## src/rtl/perf_cnt_pkg.sv

```systemverilog
// perf_cnt_pkg
// Shared constants and types for the APB performance-counter bank:
// register byte offsets, the counter window base/stride, and the 64-bit
// container type used for the hold register path and read muxing.
package perf_cnt_pkg;

  localparam logic [31:0] OFF_CLEAR    = 32'h000;
  localparam logic [31:0] OFF_START    = 32'h004;
  localparam logic [31:0] OFF_STOP     = 32'h008;
  localparam logic [31:0] OFF_OVF      = 32'h00C;
  localparam logic [31:0] OFF_IRQ_MASK = 32'h010;

  localparam logic [31:0] CNT_BASE   = 32'h100;
  localparam logic [31:0] CNT_STRIDE = 32'h008;

  typedef logic [63:0] cnt_t;

endpackage

```

## src/rtl/perf_cnt_slice.sv

```systemverilog
// perf_cnt_slice
// One counter channel: the counter itself, its active bit and its sticky
// overflow bit. Clear beats increment; a new overflow beats W1C.
// Ports:
//   HCLK, HRESET      clock, synchronous active-high reset
//   clr               zero counter and overflow bit this cycle
//   start / stop      set / clear the active bit
//   ovf_clr           W1C request for the overflow bit
//   inc               increment applied when active
//   cnt, act, ovf     registered counter, active bit, overflow bit
module perf_cnt_slice
  import perf_cnt_pkg::*;
#(
  parameter int CNT_WIDTH = 48,
  parameter int INC_WIDTH = 1
) (
  input  logic                 HCLK,
  input  logic                 HRESET,
  input  logic                 clr,
  input  logic                 start,
  input  logic                 stop,
  input  logic                 ovf_clr,
  input  logic [INC_WIDTH-1:0] inc,
  output logic [CNT_WIDTH-1:0] cnt,
  output logic                 act,
  output logic                 ovf
);

  // One extra bit captures the carry out of the top counter bit.
  logic [CNT_WIDTH:0] sum;
  assign sum = {1'b0, cnt} + (CNT_WIDTH+1)'(inc);

  always_ff @(posedge HCLK) begin
    if (HRESET) begin
      cnt <= '0;
      act <= 1'b0;
      ovf <= 1'b0;
    end else begin
      if (start)     act <= 1'b1;
      else if (stop) act <= 1'b0;

      if (clr) begin
        cnt <= '0;
        ovf <= 1'b0;
      end else begin
        if (act) cnt <= sum[CNT_WIDTH-1:0];
        if (act && sum[CNT_WIDTH]) ovf <= 1'b1;
        else if (ovf_clr)          ovf <= 1'b0;
      end
    end
  end

endmodule

```

## src/rtl/apb_perf_cnt_bank.sv

```systemverilog
// apb_perf_cnt_bank
// APB bank of NUM_CNT event counters with start/stop/clear masks, sticky
// overflow status and a shared hold register so that a CNT_LO read followed
// by a CNT_HI read yields one coherent sample of a wide counter.
// Optional feature macro: PERF_CNT_OVF_IRQ_EN (OVF_IRQ_MASK register and a
// registered overflow interrupt); without it irq_o is tied low.
// Ports:
//   HCLK, HRESET                 clock, synchronous active-high reset
//   PADDR, PWDATA, PWRITE,
//   PSEL, PENABLE                APB request
//   PRDATA, PREADY, PSLVERR      APB response (PREADY tied high)
//   evt_inc_i                    per-channel increments, INC_WIDTH each
//   cnt_act_o                    active mask
//   irq_o                        overflow interrupt
module apb_perf_cnt_bank
  import perf_cnt_pkg::*;
#(
  parameter int NUM_CNT        = 8,
  parameter int CNT_WIDTH      = 48,
  parameter int INC_WIDTH      = 1,
  parameter int APB_ADDR_WIDTH = 12
) (
  input  logic                         HCLK,
  input  logic                         HRESET,
  input  logic [APB_ADDR_WIDTH-1:0]    PADDR,
  input  logic [31:0]                  PWDATA,
  input  logic                         PWRITE,
  input  logic                         PSEL,
  input  logic                         PENABLE,
  output logic [31:0]                  PRDATA,
  output logic                         PREADY,
  output logic                         PSLVERR,
  input  logic [NUM_CNT*INC_WIDTH-1:0] evt_inc_i,
  output logic [NUM_CNT-1:0]           cnt_act_o,
  output logic                         irq_o
);

  logic                 access, err, wr_ok, lo_rd;
  logic                 in_cnt, idx_ok, hi_sel;
  logic [31:0]          off, rel, idx, rdata, hold_q;
  logic [NUM_CNT-1:0]   wdata_m, act_vec, ovf_vec;
  logic [NUM_CNT-1:0]   clr_vec, start_vec, stop_vec, ovf_w1c;
  logic [CNT_WIDTH-1:0] cnt_arr [NUM_CNT];
  cnt_t                 sel_cnt;
  logic                 unused_bits;

`ifdef PERF_CNT_OVF_IRQ_EN
  logic [NUM_CNT-1:0]   irq_mask_q;
  logic                 irq_q;
`endif

  assign access  = PSEL & PENABLE;
  assign off     = 32'({PADDR[APB_ADDR_WIDTH-1:2], 2'b00});
  assign in_cnt  = (off >= CNT_BASE);
  assign rel     = off - CNT_BASE;
  assign idx     = rel / CNT_STRIDE;
  assign hi_sel  = rel[2];
  assign idx_ok  = (idx < 32'(NUM_CNT));
  assign wdata_m = PWDATA[NUM_CNT-1:0];
  assign unused_bits = ^{PWDATA, PADDR[1:0]};

  always_comb begin
    sel_cnt = '0;
    for (int i = 0; i < NUM_CNT; i++) begin
      if (idx == 32'(i)) sel_cnt = cnt_t'(cnt_arr[i]);
    end
  end

  always_comb begin
    err   = 1'b0;
    rdata = '0;
    if (in_cnt) begin
      // Counter window is read-only; out-of-range channels are errors too.
      if (!idx_ok || PWRITE) err   = 1'b1;
      else if (hi_sel)       rdata = hold_q;
      else                   rdata = sel_cnt[31:0];
    end else begin
      case (off)
        OFF_CLEAR:           rdata = '0;
        OFF_START, OFF_STOP: rdata = 32'(act_vec);
        OFF_OVF:             rdata = 32'(ovf_vec);
`ifdef PERF_CNT_OVF_IRQ_EN
        OFF_IRQ_MASK:        rdata = 32'(irq_mask_q);
`endif
        default:             err   = 1'b1;
      endcase
    end
  end

  assign wr_ok = access & PWRITE & ~err;
  assign lo_rd = access & ~PWRITE & ~err & in_cnt & ~hi_sel;

  assign clr_vec   = (wr_ok && off == OFF_CLEAR) ? wdata_m : '0;
  assign start_vec = (wr_ok && off == OFF_START) ? wdata_m : '0;
  assign stop_vec  = (wr_ok && off == OFF_STOP)  ? wdata_m : '0;
  assign ovf_w1c   = (wr_ok && off == OFF_OVF)   ? wdata_m : '0;

  assign PRDATA    = (access && !PWRITE && !err) ? rdata : '0;
  assign PSLVERR   = access & err;
  assign PREADY    = 1'b1;
  assign cnt_act_o = act_vec;

  // Any CNT_LO read captures the upper half of that same sample.
  always_ff @(posedge HCLK) begin
    if (HRESET)     hold_q <= '0;
    else if (lo_rd) hold_q <= sel_cnt[63:32];
  end

  for (genvar g = 0; g < NUM_CNT; g++) begin : g_slice
    perf_cnt_slice #(
      .CNT_WIDTH (CNT_WIDTH),
      .INC_WIDTH (INC_WIDTH)
    ) u_slice (
      .HCLK    (HCLK),
      .HRESET  (HRESET),
      .clr     (clr_vec[g]),
      .start   (start_vec[g]),
      .stop    (stop_vec[g]),
      .ovf_clr (ovf_w1c[g]),
      .inc     (evt_inc_i[g*INC_WIDTH +: INC_WIDTH]),
      .cnt     (cnt_arr[g]),
      .act     (act_vec[g]),
      .ovf     (ovf_vec[g])
    );
  end

`ifdef PERF_CNT_OVF_IRQ_EN
  always_ff @(posedge HCLK) begin
    if (HRESET) begin
      irq_mask_q <= '0;
      irq_q      <= 1'b0;
    end else begin
      if (wr_ok && off == OFF_IRQ_MASK) irq_mask_q <= wdata_m;
      irq_q <= |(ovf_vec & irq_mask_q);
    end
  end
  assign irq_o = irq_q;
`else
  assign irq_o = 1'b0;
`endif

endmodule

```

## config.mk

```make
export PLATFORM = ihp-sg13g2
export DESIGN_NAME = apb_perf_cnt_bank
export DESIGN_NICKNAME = d
export VERILOG_FILES = /design/src/rtl/perf_cnt_pkg.sv /design/src/rtl/perf_cnt_slice.sv /design/src/rtl/apb_perf_cnt_bank.sv
export SDC_FILE = /design/constraint.sdc
export NUM_CORES = 1
export LEC_CHECK = 0
export ABC_AREA = 1
export BUFFER_PORTS_ARGS = -buffer_cell sg13g2_buf_4
export CAP_MARGIN = 0
export CORE_AREA = 20 20 310 313
export CTS_CLUSTER_DIAMETER = 50
export CTS_CLUSTER_SIZE = 8
export DETAILED_ROUTE_END_ITERATION = 12
export DIE_AREA = 0 0 330 333
export PLACE_DENSITY = 0.71
export SLEW_MARGIN = 10
export SYNTH_ARGS = -nofsm -noshare
export SYNTH_HDL_FRONTEND = slang
export SYNTH_SLANG_ARGS = --single-unit
```

## constraint.sdc

```tcl
create_clock -name HCLK -period 2.2 [get_ports HCLK]
set_input_delay 0.11 -clock HCLK [delete_from_list [all_inputs] [get_ports HCLK]]
set_output_delay 0.11 -clock HCLK [all_outputs]
set_load 0.05 [all_outputs]
```

After elaboration in Yosys (flattened, before gate mapping)
Cells that the tools add are included.
{"block": "word_totals", "word_cells": 155, "in_bits": 57, "reg_bits": 432}
{"block": "classes", "bitwise": 11, "n_addsub": 9, "eq_ne": 10, "muxes": 52, "n_reduce_logical": 46, "order_cmp": 2}
{"cell": "2-to-1 mux 64 bit", "n": 7}
{"cell": "adder 48 x 1 -> 49 bit", "n": 8}
{"cell": "2-to-1 mux 32 bit", "n": 4}
{"cell": "== test 29 x 3 -> 1 bit (second input constant)", "n": 4}
{"cell": "logical NOT 32 bit", "n": 2}
{"cell": "== test 29 x 2 -> 1 bit (second input constant)", "n": 2}
{"cell": "2-to-1 mux 48 bit", "n": 1}
{"cell": "2-to-1 mux 1 bit", "n": 35}
{"cell": "2-to-1 mux 8 bit", "n": 4}
{"cell": "nonzero test 2 bit", "n": 16}
{"cell": "== test 29 x 1 -> 1 bit (second input constant)", "n": 1}
{"cell": "less-than comparator 29 x 4 -> 1 bit (second input constant)", "n": 1}
{"cell": "== test 10 x 2 -> 1 bit (second input constant)", "n": 2}
{"cell": "OR reduction 2 bit", "n": 9}
{"cell": "case mux 8 bit (2 select lines)", "n": 1}
{"cell": "logical AND 1 bit", "n": 14}
{"cell": "subtractor 12 x 9 -> 13 bit (second input constant)", "n": 1}
{"cell": "greater-or-equal comparator 12 x 9 -> 1 bit (second input constant)", "n": 1}
{"cell": "== test 10 x 1 -> 1 bit (second input constant)", "n": 1}
{"cell": "AND 1 bit", "n": 8}
{"cell": "OR reduction 4 bit", "n": 1}
{"cell": "logical NOT 1 bit", "n": 3}
{"cell": "NOT 1 bit", "n": 3}
{"cell": "logical OR 1 bit", "n": 1}

Depth between registers and ports, before layout
Gate-level depths: netlist of the first run.
{"block": "logic_depth", "ltp_word": 14, "mapped_depth": 29, "mapped_depth_nobuf": 28}

Cells and area by module
From an unflattened synthesis of the first run, not the netlist that was laid out.
{"block": "unflattened", "hier_cells": 3175, "hier_area_um2": 43615.3}
{"module": "perf_cnt_slice (g_slice[0].u_slice ...)", "instances": 6, "cells_per_inst": 297, "area_per_inst_um2": 4490.6}
{"module": "apb_perf_cnt_bank", "instances": 1, "cells_per_inst": 796, "area_per_inst_um2": 7679.3}
{"module": "perf_cnt_slice (g_slice[1].u_slice)", "instances": 1, "cells_per_inst": 298, "area_per_inst_um2": 4497.9}
{"module": "perf_cnt_slice (g_slice[7].u_slice)", "instances": 1, "cells_per_inst": 299, "area_per_inst_um2": 4494.3}

Worst setup path before layout of the first run
OpenSTA, ideal clock, no wires.
{"block": "synth_path", "path_kind": "flip-flop to flip-flop", "from": "register g_slice[4].u_slice.act", "to": "register g_slice[4].u_slice.cnt[33]", "setup_time_ns": 0.130, "arrival_ns": 2.270, "t_required_ns": 2.070, "stages_incl_launch_ff": 21, "setup_slack_ns": -0.200, "path_cell_list": "dfrbpq_1 -> buf_4 -> inv_1 -> nor3_1 -> nand4_1 -> nor3_2 -> nand4_1 -> buf_2 -> nor3_2 -> nand4_1 -> buf_2 -> nor3_1 -> nand4_1 -> nor3_1 -> buf_2 -> nand2_1 -> nor2b_1 -> nand2_1 -> nor3_1 -> nor2_1 -> nor3_1"}
{"element": "start: declaration", "line_no": "perf_cnt_slice.sv:25", "source": "output logic act,"}
{"element": "start signal: assignment", "line_no": "perf_cnt_slice.sv:36", "source": "act <= 1'b0;"}
{"element": "start signal: assignment", "line_no": "perf_cnt_slice.sv:39", "source": "if (start) act <= 1'b1;"}
{"element": "start signal: assignment", "line_no": "perf_cnt_slice.sv:40", "source": "else if (stop) act <= 1'b0;"}
{"element": "end signal: assignment", "line_no": "perf_cnt_slice.sv:46", "source": "if (act) cnt <= sum[CNT_WIDTH-1:0];"}
{"element": "end: declaration", "line_no": "perf_cnt_slice.sv:24", "source": "output logic [CNT_WIDTH-1:0] cnt,"}

Worst setup path after layout of the first run
{"block": "layout_path", "from": "register g_slice[1].u_slice.cnt[0]", "to": "register g_slice[1].u_slice.cnt[39]"}
{"block": "layout_via", "elab_chain_cells": 1}
{"element": "start: declaration", "line_no": "perf_cnt_slice.sv:24"}
{"element": "start signal: assignment", "line_no": "perf_cnt_slice.sv:46"}
{"element": "adder 48 x 1 -> 49 bit", "line_no": "perf_cnt_slice.sv:31", "source": "assign sum = {1'b0, cnt} + (CNT_WIDTH+1)'(inc);"}
No other way between the ends.
A chain may end at the register's enable or synchronous reset.

==> impl_summary.log, run 1 <==
INFO  metric mostFrequentLayoutCell = buf_1
INFO  metric antenna_cells_inserted = 0
INFO  metric max-slew-margin-rel = 0.784
INFO  metric ys_types = 35
INFO  metric violations_in_the_final_reports = max-fanout violations, negative setup slack
INFO  metric max_cap_viol_count = 0
INFO  metric final_cells = 4042
INFO  metric worst_slew_pin_slew = 542 ps
INFO  metric floorplan.die.height = 333 µm
INFO  metric dp_cells = 3704
INFO  metric post_synth_instance_area = 41600 µm²
INFO  metric tapcell.inserted = 0
INFO  metric routedLengthmetal2 = 56200 µm
INFO  metric syn-instance-count = 2969
INFO  metric floorplan.io_pins = 100
INFO  metric grt_util_all_layers = 0.132
INFO  metric area_growth_syn_to_layout = 34.7%
INFO  metric cp_max_fo = 2
INFO  metric numPortBuffers = 71
INFO  metric fill_cells = 3968
INFO  metric place.gp.congestion = 0.566
INFO  metric dr.max_layer_used = Metal5
INFO  metric drt_drc_violations_left = 0
INFO  metric clk_transition_reported_paths = 20 ps
INFO  metric core_occupancy_in_the_finished_layout = 0.673
INFO  metric routed-via-count = 24547
INFO  metric p_int = 17.3 mW
INFO  metric fin_skew = 8.37 ps
INFO  metric fanout_violations = 1
INFO  metric power.share.switching = 0.154
INFO  metric cts_tree = built
INFO  metric chipWidth = 330 µm
INFO  metric synth.ff_latch_count = 416
INFO  metric p_switching = 3.16 mW
INFO  metric final.setup.worst_slack = -384 ps
INFO  metric setup_ws_pre_cts = -206 ps
INFO  metric rrSetupSlack = -380 ps
INFO  metric drt-pass1-iter-count = 5
INFO  metric static-leakage-power = 2050 nW
INFO  metric fin_tns_setup = -12290 ps
INFO  metric average_instance_area_after_synthesis = 14.0 µm²
INFO  metric fp.dieArea = 110000 µm²
INFO  metric clk_path_buf_depth = 3
INFO  metric dr_wl_metal3 = 46700 µm
INFO  metric clk_latency = 330 ps
INFO  metric worst_setup_path_end_kind = flip-flop
INFO  metric pwr-share-seq = 0.500
INFO  metric setup_viol = 71
INFO  metric grt_antenna_before_repair = 0
INFO  metric synth_seq_area_share = 0.490
INFO  metric final_antenna_net_count = 0
INFO  metric row_cnt = 76
INFO  metric nets = 4050
INFO  metric route.metal4.wl = 11800 µm
INFO  metric grt_setup_unrepaired = true
INFO  metric root_buffer = buf_16
INFO  metric post_drt_via_cell_ratio = 6.07
INFO  metric cts-buffers-inserted = 84
INFO  metric effective_utilization_at_floorplan = 0.500
INFO  metric first_global_vias = 22576
INFO  metric power.ir.vdd_worst = 36.1 mV
INFO  metric final_layout_size_suffix_gt1_frac = 0.159
INFO  metric cts.sink_count = 416
INFO  metric drt-initial-drc-count = 2091
INFO  metric timing_hold_violations_final = 0
INFO  metric clock_power_share = 0.482
INFO  metric hold_path_class = primary input to flip-flop
INFO  metric avgRoutedWirePerCell = 28.5 µm
INFO  metric overall_routed_net_length = 115000 µm
INFO  metric power_density = 366 nW/µm²
INFO  metric most-common-layout-cells = 555 x buf_1, 455 x nor2_1, 417 x tiehi, 410 x dfrbpq_1, 351 x inv_1
INFO  metric final_period_minus_worst_setup_slack = 2580 ps
INFO  metric fmax = 387 MHz
INFO  metric status = finished, violations left
INFO  metric yosysWarningCount = 1
INFO  metric grt_pass1_wl = 167000 µm
INFO  metric dpl.hpwl = 89400 µm
INFO  metric timing.critical_path.from_type = flip-flop
INFO  metric grt_overflow = 0
INFO  metric criticalPathCategory = flip-flop to flip-flop
INFO  metric placeableCoreArea = 83200 µm²
INFO  metric post-route-period-util = 1.17
INFO  metric cp_data_arrival_time = 2770 ps
INFO  metric cp.required = 2390 ps
INFO  metric cts_htree_levels = 4
INFO  metric share_comb_of_total_power = 0.018
INFO  metric grt_start_max_net_pins = 17
INFO  metric maxSlewViolCount = 0
## power by group through the flow
stage	logic (mW)	registers (mW)	clock network (mW)
global route	0.401	10.2	10.2
floorplan	0.171	10.3	0
CTS	0.338	10.3	9.88
detailed placement	0.325	10.3	0
finish	0.366	10.3	9.89
global placement	0.321	10.3	0
## synthesized netlist by cell type
| library cell | count | share of area |
|---|---|---|
| nor2_1 | 508 | 0.089 |
| tielo | 1 | 0.00017 |
| nor2_2 | 14 | 0.0037 |
| and4_1 | 9 | 0.0031 |
| xor2_1 | 2 | 0.00070 |
| nand2_2 | 7 | 0.0018 |
| or4_1 | 1 | 0.00035 |
| or2_1 | 1 | 0.00022 |
| nand2b_1 | 18 | 0.0039 |
| inv_1 | 377 | 0.049 |
| a22oi_1 | 133 | 0.035 |
| buf_4 | 3 | 0.0010 |
| a21oi_1 | 117 | 0.026 |
| nor2b_1 | 58 | 0.013 |
| nor2b_2 | 9 | 0.0028 |
| nor3_2 | 18 | 0.0071 |
| nand2_1 | 247 | 0.043 |
| and2_1 | 56 | 0.012 |
| nand3b_1 | 7 | 0.0021 |
| nand4_1 | 100 | 0.026 |
| nor3_1 | 375 | 0.082 |
| inv_2 | 2 | 0.00035 |
| nand3_1 | 62 | 0.014 |
| a21o_1 | 2 | 0.00061 |
| and3_2 | 1 | 0.00031 |
| and3_1 | 19 | 0.0058 |
| dfrbpq_1 | 416 | 0.49 |
| nor4_1 | 33 | 0.0086 |
| buf_2 | 6 | 0.0013 |
| tiehi | 1 | 0.00017 |
| a221oi_1 | 37 | 0.013 |
| o21ai_1 | 84 | 0.018 |
| buf_8 | 3 | 0.0017 |
| buf_1 | 229 | 0.040 |
| xnor2_1 | 13 | 0.0045 |
## metrics by stage
step                      hold slack (ps)  total power, mW  cell area, µm²
final                                63.3             20.5           56000
after global routing                 28.8             20.8           56000
after CTS                            1.70             20.5           54600
after detailed placement              296             10.7           48100
after global placement                280             10.7           48100
after floorplan                       224             10.5           44800
## final timing paths
check	start	to	depth (start not counted)
hold / removal	evt_inc_i[6]	g_slice[6].u_slice.cnt[0]$_SDFFE_PP0P_	4
setup reg to reg	g_slice[1].u_slice.cnt[0]$_SDFFE_PP0P_	g_slice[1].u_slice.cnt[39]$_SDFFE_PP0P_	20
setup / recovery	g_slice[1].u_slice.cnt[0]$_SDFFE_PP0P_	g_slice[1].u_slice.cnt[39]$_SDFFE_PP0P_	20
hold reg to reg	g_slice[4].u_slice.cnt[44]$_SDFFE_PP0P_	g_slice[4].u_slice.cnt[44]$_SDFFE_PP0P_	2
## repair_timing
item / in CTS / in global routing
pin swaps: 33 / 111
gates resized for setup: 59 / 234
endpoints found under the setup margin: 59 / 151
setup buffers: 154 / 116
hold endpoints to repair: 8 / 0
hold buffers: 9 / 0
## routing by layer
layer | GRT usage | up-vias
Metal5 | 0.00132 | -
Metal1 | - | 11868
Metal3 | 0.196 | 1527
Metal2 | 0.330 | 11100
Metal4 | 0.0137 | 52
## worst max-delay path: stages, from the launching register on
cell      delay (ps)
dfrbpq_1         180
nand3_1          120
nor2_2            90
nand4_1          180
nor3_2           150
nand2_2           80
nor2_2            60
nand3_1          120
nor2_2           100
nand2_2           70
nor2_2            60
nand3_1          110
nor3_2           130
nand4_1          170
nor3_2           220
nand4_1          160
buf_2            120
buf_1             90
nor2_2            80
nor2_1            70
nor3_2            90
## cell families (layout without fill, tap and decap cells)
logic type / after synthesis / in the layout / synth area share
other cells: 2 / 418 / 0.000349
buf+inv: 620 / 1277 / 0.0938
simple gates: 1543 / 1543 / 0.318
flops: 416 / 416 / 0.490
xor+xnor: 15 / 15 / 0.00524
compound gates: 373 / 373 / 0.0921
## layout make-up
class / instances / area (µm²) / area share
sequential: 416 / 20400 / 0.364
multi-input combinational: 1931 / 18500 / 0.330
timing repair buffer: 763 / 6940 / 0.124
clock buffer: 112 / 4800 / 0.0857
tie: 418 / 3030 / 0.0542
inverter: 379 / 2170 / 0.0388
clock inverter: 23 / 152 / 0.00272
## registers in the layout (all words and copies together), names as in the netlist
register / count
g_slice.u_slice.act: 8
g_slice.u_slice.ovf: 8
g_slice.u_slice.cnt: 384
hold_q: 16
Note: power is estimated with default switching activity, not from simulation.
==> run 2: changes to the inputs <==
==> constraint.sdc (replaced) <==
create_clock -name HCLK -period 2.2 [get_ports HCLK]
set_input_delay 0.33 -clock HCLK [delete_from_list [all_inputs] [get_ports HCLK]]
set_output_delay 0.33 -clock HCLK [all_outputs]
set_load 0.05 [all_outputs]
==> run 2 against run 1 <==
Wire length increased by 2.5%. Count of clock-buffer cells in the layout increased by 7. Highest routed layer unchanged. Largest power group is now clock. Core utilization up 3.0 points. Setup slack lost 89 ps. Combinational power increased by 11%. Critical path depth shrank 1. Clock skew is 4.8 ps higher. The run still ends with max-fanout violations, negative setup slack unresolved.
==> impl_summary.log, run 2 (synthesis gave the netlist of run 1 again) <==
INFO  metric routedLengthmetal2 = 57400 µm (was 56200 µm)
INFO  metric fin_tns_setup = -13800 ps (was -12290 ps)
INFO  metric power_density = 362 nW/µm² (was 366 nW/µm²)
INFO  metric criticalPathCategory = flip-flop to flip-flop (unchanged)
INFO  metric mostFrequentLayoutCell = buf_1 (unchanged)
INFO  metric max-slew-margin-rel = 0.858 (was 0.784)
INFO  metric critical_path_buf_inv_count = 1 (was 2)
INFO  metric drt-initial-drc-count = 1958 (was 2091)
INFO  metric clk_path_buf_depth = 3 (unchanged)
INFO  metric drt_drc_violations_left = 0 (unchanged)
INFO  metric cp_common_cell = nor2_2 (unchanged)
INFO  metric grt_antenna_before_repair = 0 (unchanged)
INFO  metric placeableCoreArea = 83200 µm² (unchanged)
INFO  metric avgRoutedWirePerCell = 28.4 µm (was 28.5 µm)
INFO  metric cp_max_fo = 5 (was 2)
INFO  metric route.metal4.wl = 11900 µm (was 11800 µm)
INFO  metric clk_latency = 330 ps (about the same)
INFO  metric max_cap_viol_count = 0 (unchanged)
INFO  metric grt_start_max_net_pins = 17 (unchanged)
INFO  metric cts_tree = built (unchanged)
INFO  metric hold_path_class = primary input to flip-flop (unchanged)
INFO  metric largest_register_ffs = 384 (unchanged)
INFO  metric row_cnt = 76 (unchanged)
INFO  metric tapcell.inserted = 0 (unchanged)
INFO  metric fp.dieArea = 110000 µm² (unchanged)
INFO  metric violations_in_the_final_reports = max-fanout violations, negative setup slack (unchanged)
INFO  metric grt_pass1_wl = 169000 µm (was 167000 µm)
INFO  metric grt_util_all_layers = 0.134 (was 0.132)
INFO  metric crit_path_max_delay_cell_type = nor3_2 (unchanged)
INFO  metric floorplan.die.height = 333 µm (unchanged)
INFO  metric final_cells = 4157 (was 4042)
INFO  metric post_drt_via_cell_ratio = 6.02 (was 6.07)
INFO  metric hold_path_depth = 2 (was 4)
INFO  metric dr_wl_metal3 = 48200 µm (was 46700 µm)
INFO  metric most-common-layout-cells = 606 x buf_1, 443 x nor2_1, 417 x tiehi, 402 x dfrbpq_1, 348 x inv_1 (was 555 x buf_1, 455 x nor2_1, 417 x tiehi, 410 x dfrbpq_1, 351 x inv_1)
INFO  metric dpl.hpwl = 90600 µm (was 89400 µm)
INFO  metric antenna_cells_inserted = 0 (unchanged)
INFO  metric cells_along_the_critical_path = nand3_1 -> nor2_2 -> nand4_1 -> nor3_2 -> nand2_2 -> nor2_2 -> nand3_1 -> nor2_2 -> nand2_2 -> nor2_2 -> nand3_1 -> nor3_2 -> nand4_1 -> nor3_2 -> nand4_1 -> buf_2 -> nor2_2 -> nand2_2 -> a21oi_1 (was nand3_1 -> nor2_2 -> nand4_1 -> nor3_2 -> nand2_2 -> nor2_2 -> nand3_1 -> nor2_2 -> nand2_2 -> nor2_2 -> nand3_1 -> nor3_2 -> nand4_1 -> nor3_2 -> nand4_1 -> buf_2 -> buf_1 -> nor2_2 -> nor2_1 -> nor3_2)
INFO  metric area_growth_syn_to_layout = 40.7% (was 34.7%)
INFO  metric clk_transition_reported_paths = 20 ps (about the same)
INFO  metric ctsHoldBuffers = 0 (was 9)
INFO  metric final_antenna_net_count = 0 (unchanged)
INFO  metric cp.required = 2410 ps (was 2390 ps)
INFO  metric r2r.worst_path.cells = 19 (was 20)
INFO  metric cts.sink_count = 416 (unchanged)
INFO  metric nets = 4160 (was 4050)
INFO  metric cts-buffers-inserted = 89 (was 84)
INFO  metric drt-pass1-iter-count = 7 (was 5)
INFO  metric fmax = 374 MHz (was 387 MHz)
INFO  metric power.ir.vdd_worst = 10.2 mV (was 36.1 mV)
INFO  metric grt_overflow = 0 (unchanged)
INFO  metric final_layout_size_suffix_gt1_frac = 0.185 (was 0.159)
INFO  metric timing.critical_path.slowest_cell_delay = 230 ps (was 220 ps)
INFO  metric timing_hold_violations_final = 0 (unchanged)
INFO  metric effective_utilization_at_floorplan = 0.500 (unchanged)
INFO  metric post-route-period-util = 1.21 (was 1.17)
INFO  metric timing.critical_path.from_type = flip-flop (unchanged)
INFO  metric root_buffer = buf_16 (unchanged)
INFO  metric largest_register = g_slice.u_slice.cnt (unchanged)
INFO  metric worst_slew_pin_slew = 356 ps (was 542 ps)
INFO  metric cts_htree_levels = 4 (unchanged)
INFO  metric numPortBuffers = 71 (unchanged)
INFO  metric status = finished, violations left (unchanged)
INFO  metric floorplan.io_pins = 100 (unchanged)
INFO  metric cp_data_arrival_time = 2880 ps (was 2770 ps)
INFO  metric setup_viol = 99 (was 71)
INFO  metric dp_cells = 3831 (was 3704)
INFO  metric finish.instance_area = 58500 µm² (was 56000 µm²)
INFO  metric totalPowerFinal = 21.2 mW (was 20.5 mW)
INFO  metric first_global_vias = 23038 (was 22576)
INFO  metric routed-via-count = 25006 (was 24547)
INFO  metric cell_area_placed = 49300 µm² (was 48100 µm²)
INFO  metric chipWidth = 330 µm (unchanged)
INFO  metric cpLargestDelayFamily = simple AND/OR/NAND/NOR gates (unchanged)
INFO  metric worst_setup_path_end_kind = flip-flop (unchanged)
INFO  metric static-leakage-power = 1980 nW (was 2050 nW)
INFO  metric fanout_violations = 1 (unchanged)
INFO  metric core_occupancy_in_the_finished_layout = 0.704 (was 0.673)
INFO  metric final_period_minus_worst_setup_slack = 2670 ps (was 2580 ps)
INFO  metric final.setup.worst_slack = -473 ps (was -384 ps)
INFO  metric fin_skew = 13.2 ps (was 8.37 ps)
INFO  metric maxSlewViolCount = 0 (unchanged)
INFO  metric grt_setup_unrepaired = true (unchanged)
INFO  metric crit_cells = 19 (was 20)
INFO  metric largest_registers = g_slice.u_slice.cnt (384), hold_q (16) (unchanged)
INFO  metric overall_routed_net_length = 118000 µm (was 115000 µm)
INFO  metric place.gp.congestion = 0.570 (was 0.566)
==> run 2: cell count changes in the layout (fill, tap and decap cells not counted), sizes merged <==
cell and delta:
buf +121, dlygate4sd3 -9, inv +3
==> run 2: final cells by class <==
class	count	area, µm²
Inverter	379	2190
Timing Repair Buffer	868	8950
Sequential cell	416	20400
Tie cell	418	3030
Clock inverter	26	201
Clock buffer	119	5110
Multi-Input combinational cell	1931	18600
Fill cell	3715	24700
==> run 2: worst reg2reg max path: stages (launching register included) <==
cell      delay (ps)
dfrbpq_2         190
nand3_1          130
nor2_2           100
nand4_1          160
nor3_2           170
nand2_2          100
nor2_2            80
nand3_1          140
nor2_2           120
nand2_2           80
nor2_2            80
nand3_1          130
nor3_2           100
nand4_1          190
nor3_2           230
nand4_1          130
buf_2            120
nor2_2           130
nand2_2           90
a21oi_1           80
==> run 2: path summary, 6_finish.rpt <==
check	to	slack, ps	startpoint
worst max-delay path	g_slice[1].u_slice.cnt[42]$_SDFFE_PP0P_	-470	g_slice[1].u_slice.cnt[0]$_SDFFE_PP0P_
worst min register to register	g_slice[5].u_slice.cnt[13]$_SDFFE_PP0P_	290	g_slice[5].u_slice.cnt[13]$_SDFFE_PP0P_
worst max register to register	g_slice[1].u_slice.cnt[42]$_SDFFE_PP0P_	-470	g_slice[1].u_slice.cnt[0]$_SDFFE_PP0P_
worst min-delay path	g_slice[0].u_slice.act$_SDFFE_PP0P_	180	HRESET
==> run 2: power breakdown <==
group / internal (mW) / switching [mW]
combinational: 0.129 / 0.276
clock: 7.47 / 3.04
sequential: 10.3 / 0.000104
==> run 2: what timing repair did <==
action                                  4_1_cts  5_1_grt
resized for setup                           154      296
setup buffers                               173      159
endpoints found under the setup margin       86      167
pin swaps                                    50      138
endpoints found under the hold margin         0        0
==> run 2: per-layer routing <==
metal,vias up,track usage,share of wire
Metal2,11413,0.329,0.49
Metal3,1434,0.200,0.41
Metal1,12115,-,-
Metal5,-,0.00210,0.0065
Metal4,44,0.0182,0.10
==> run 2: per-stage QoR <==
stage          setup WS (ps)  hold WS, ps
4_1_cts                 -138          124
2_1_floorplan           -229          264
5_1_grt                 -605          124
6_report                -473          179
3_5_place_dp            -411          278
3_3_place_gp            -322          278
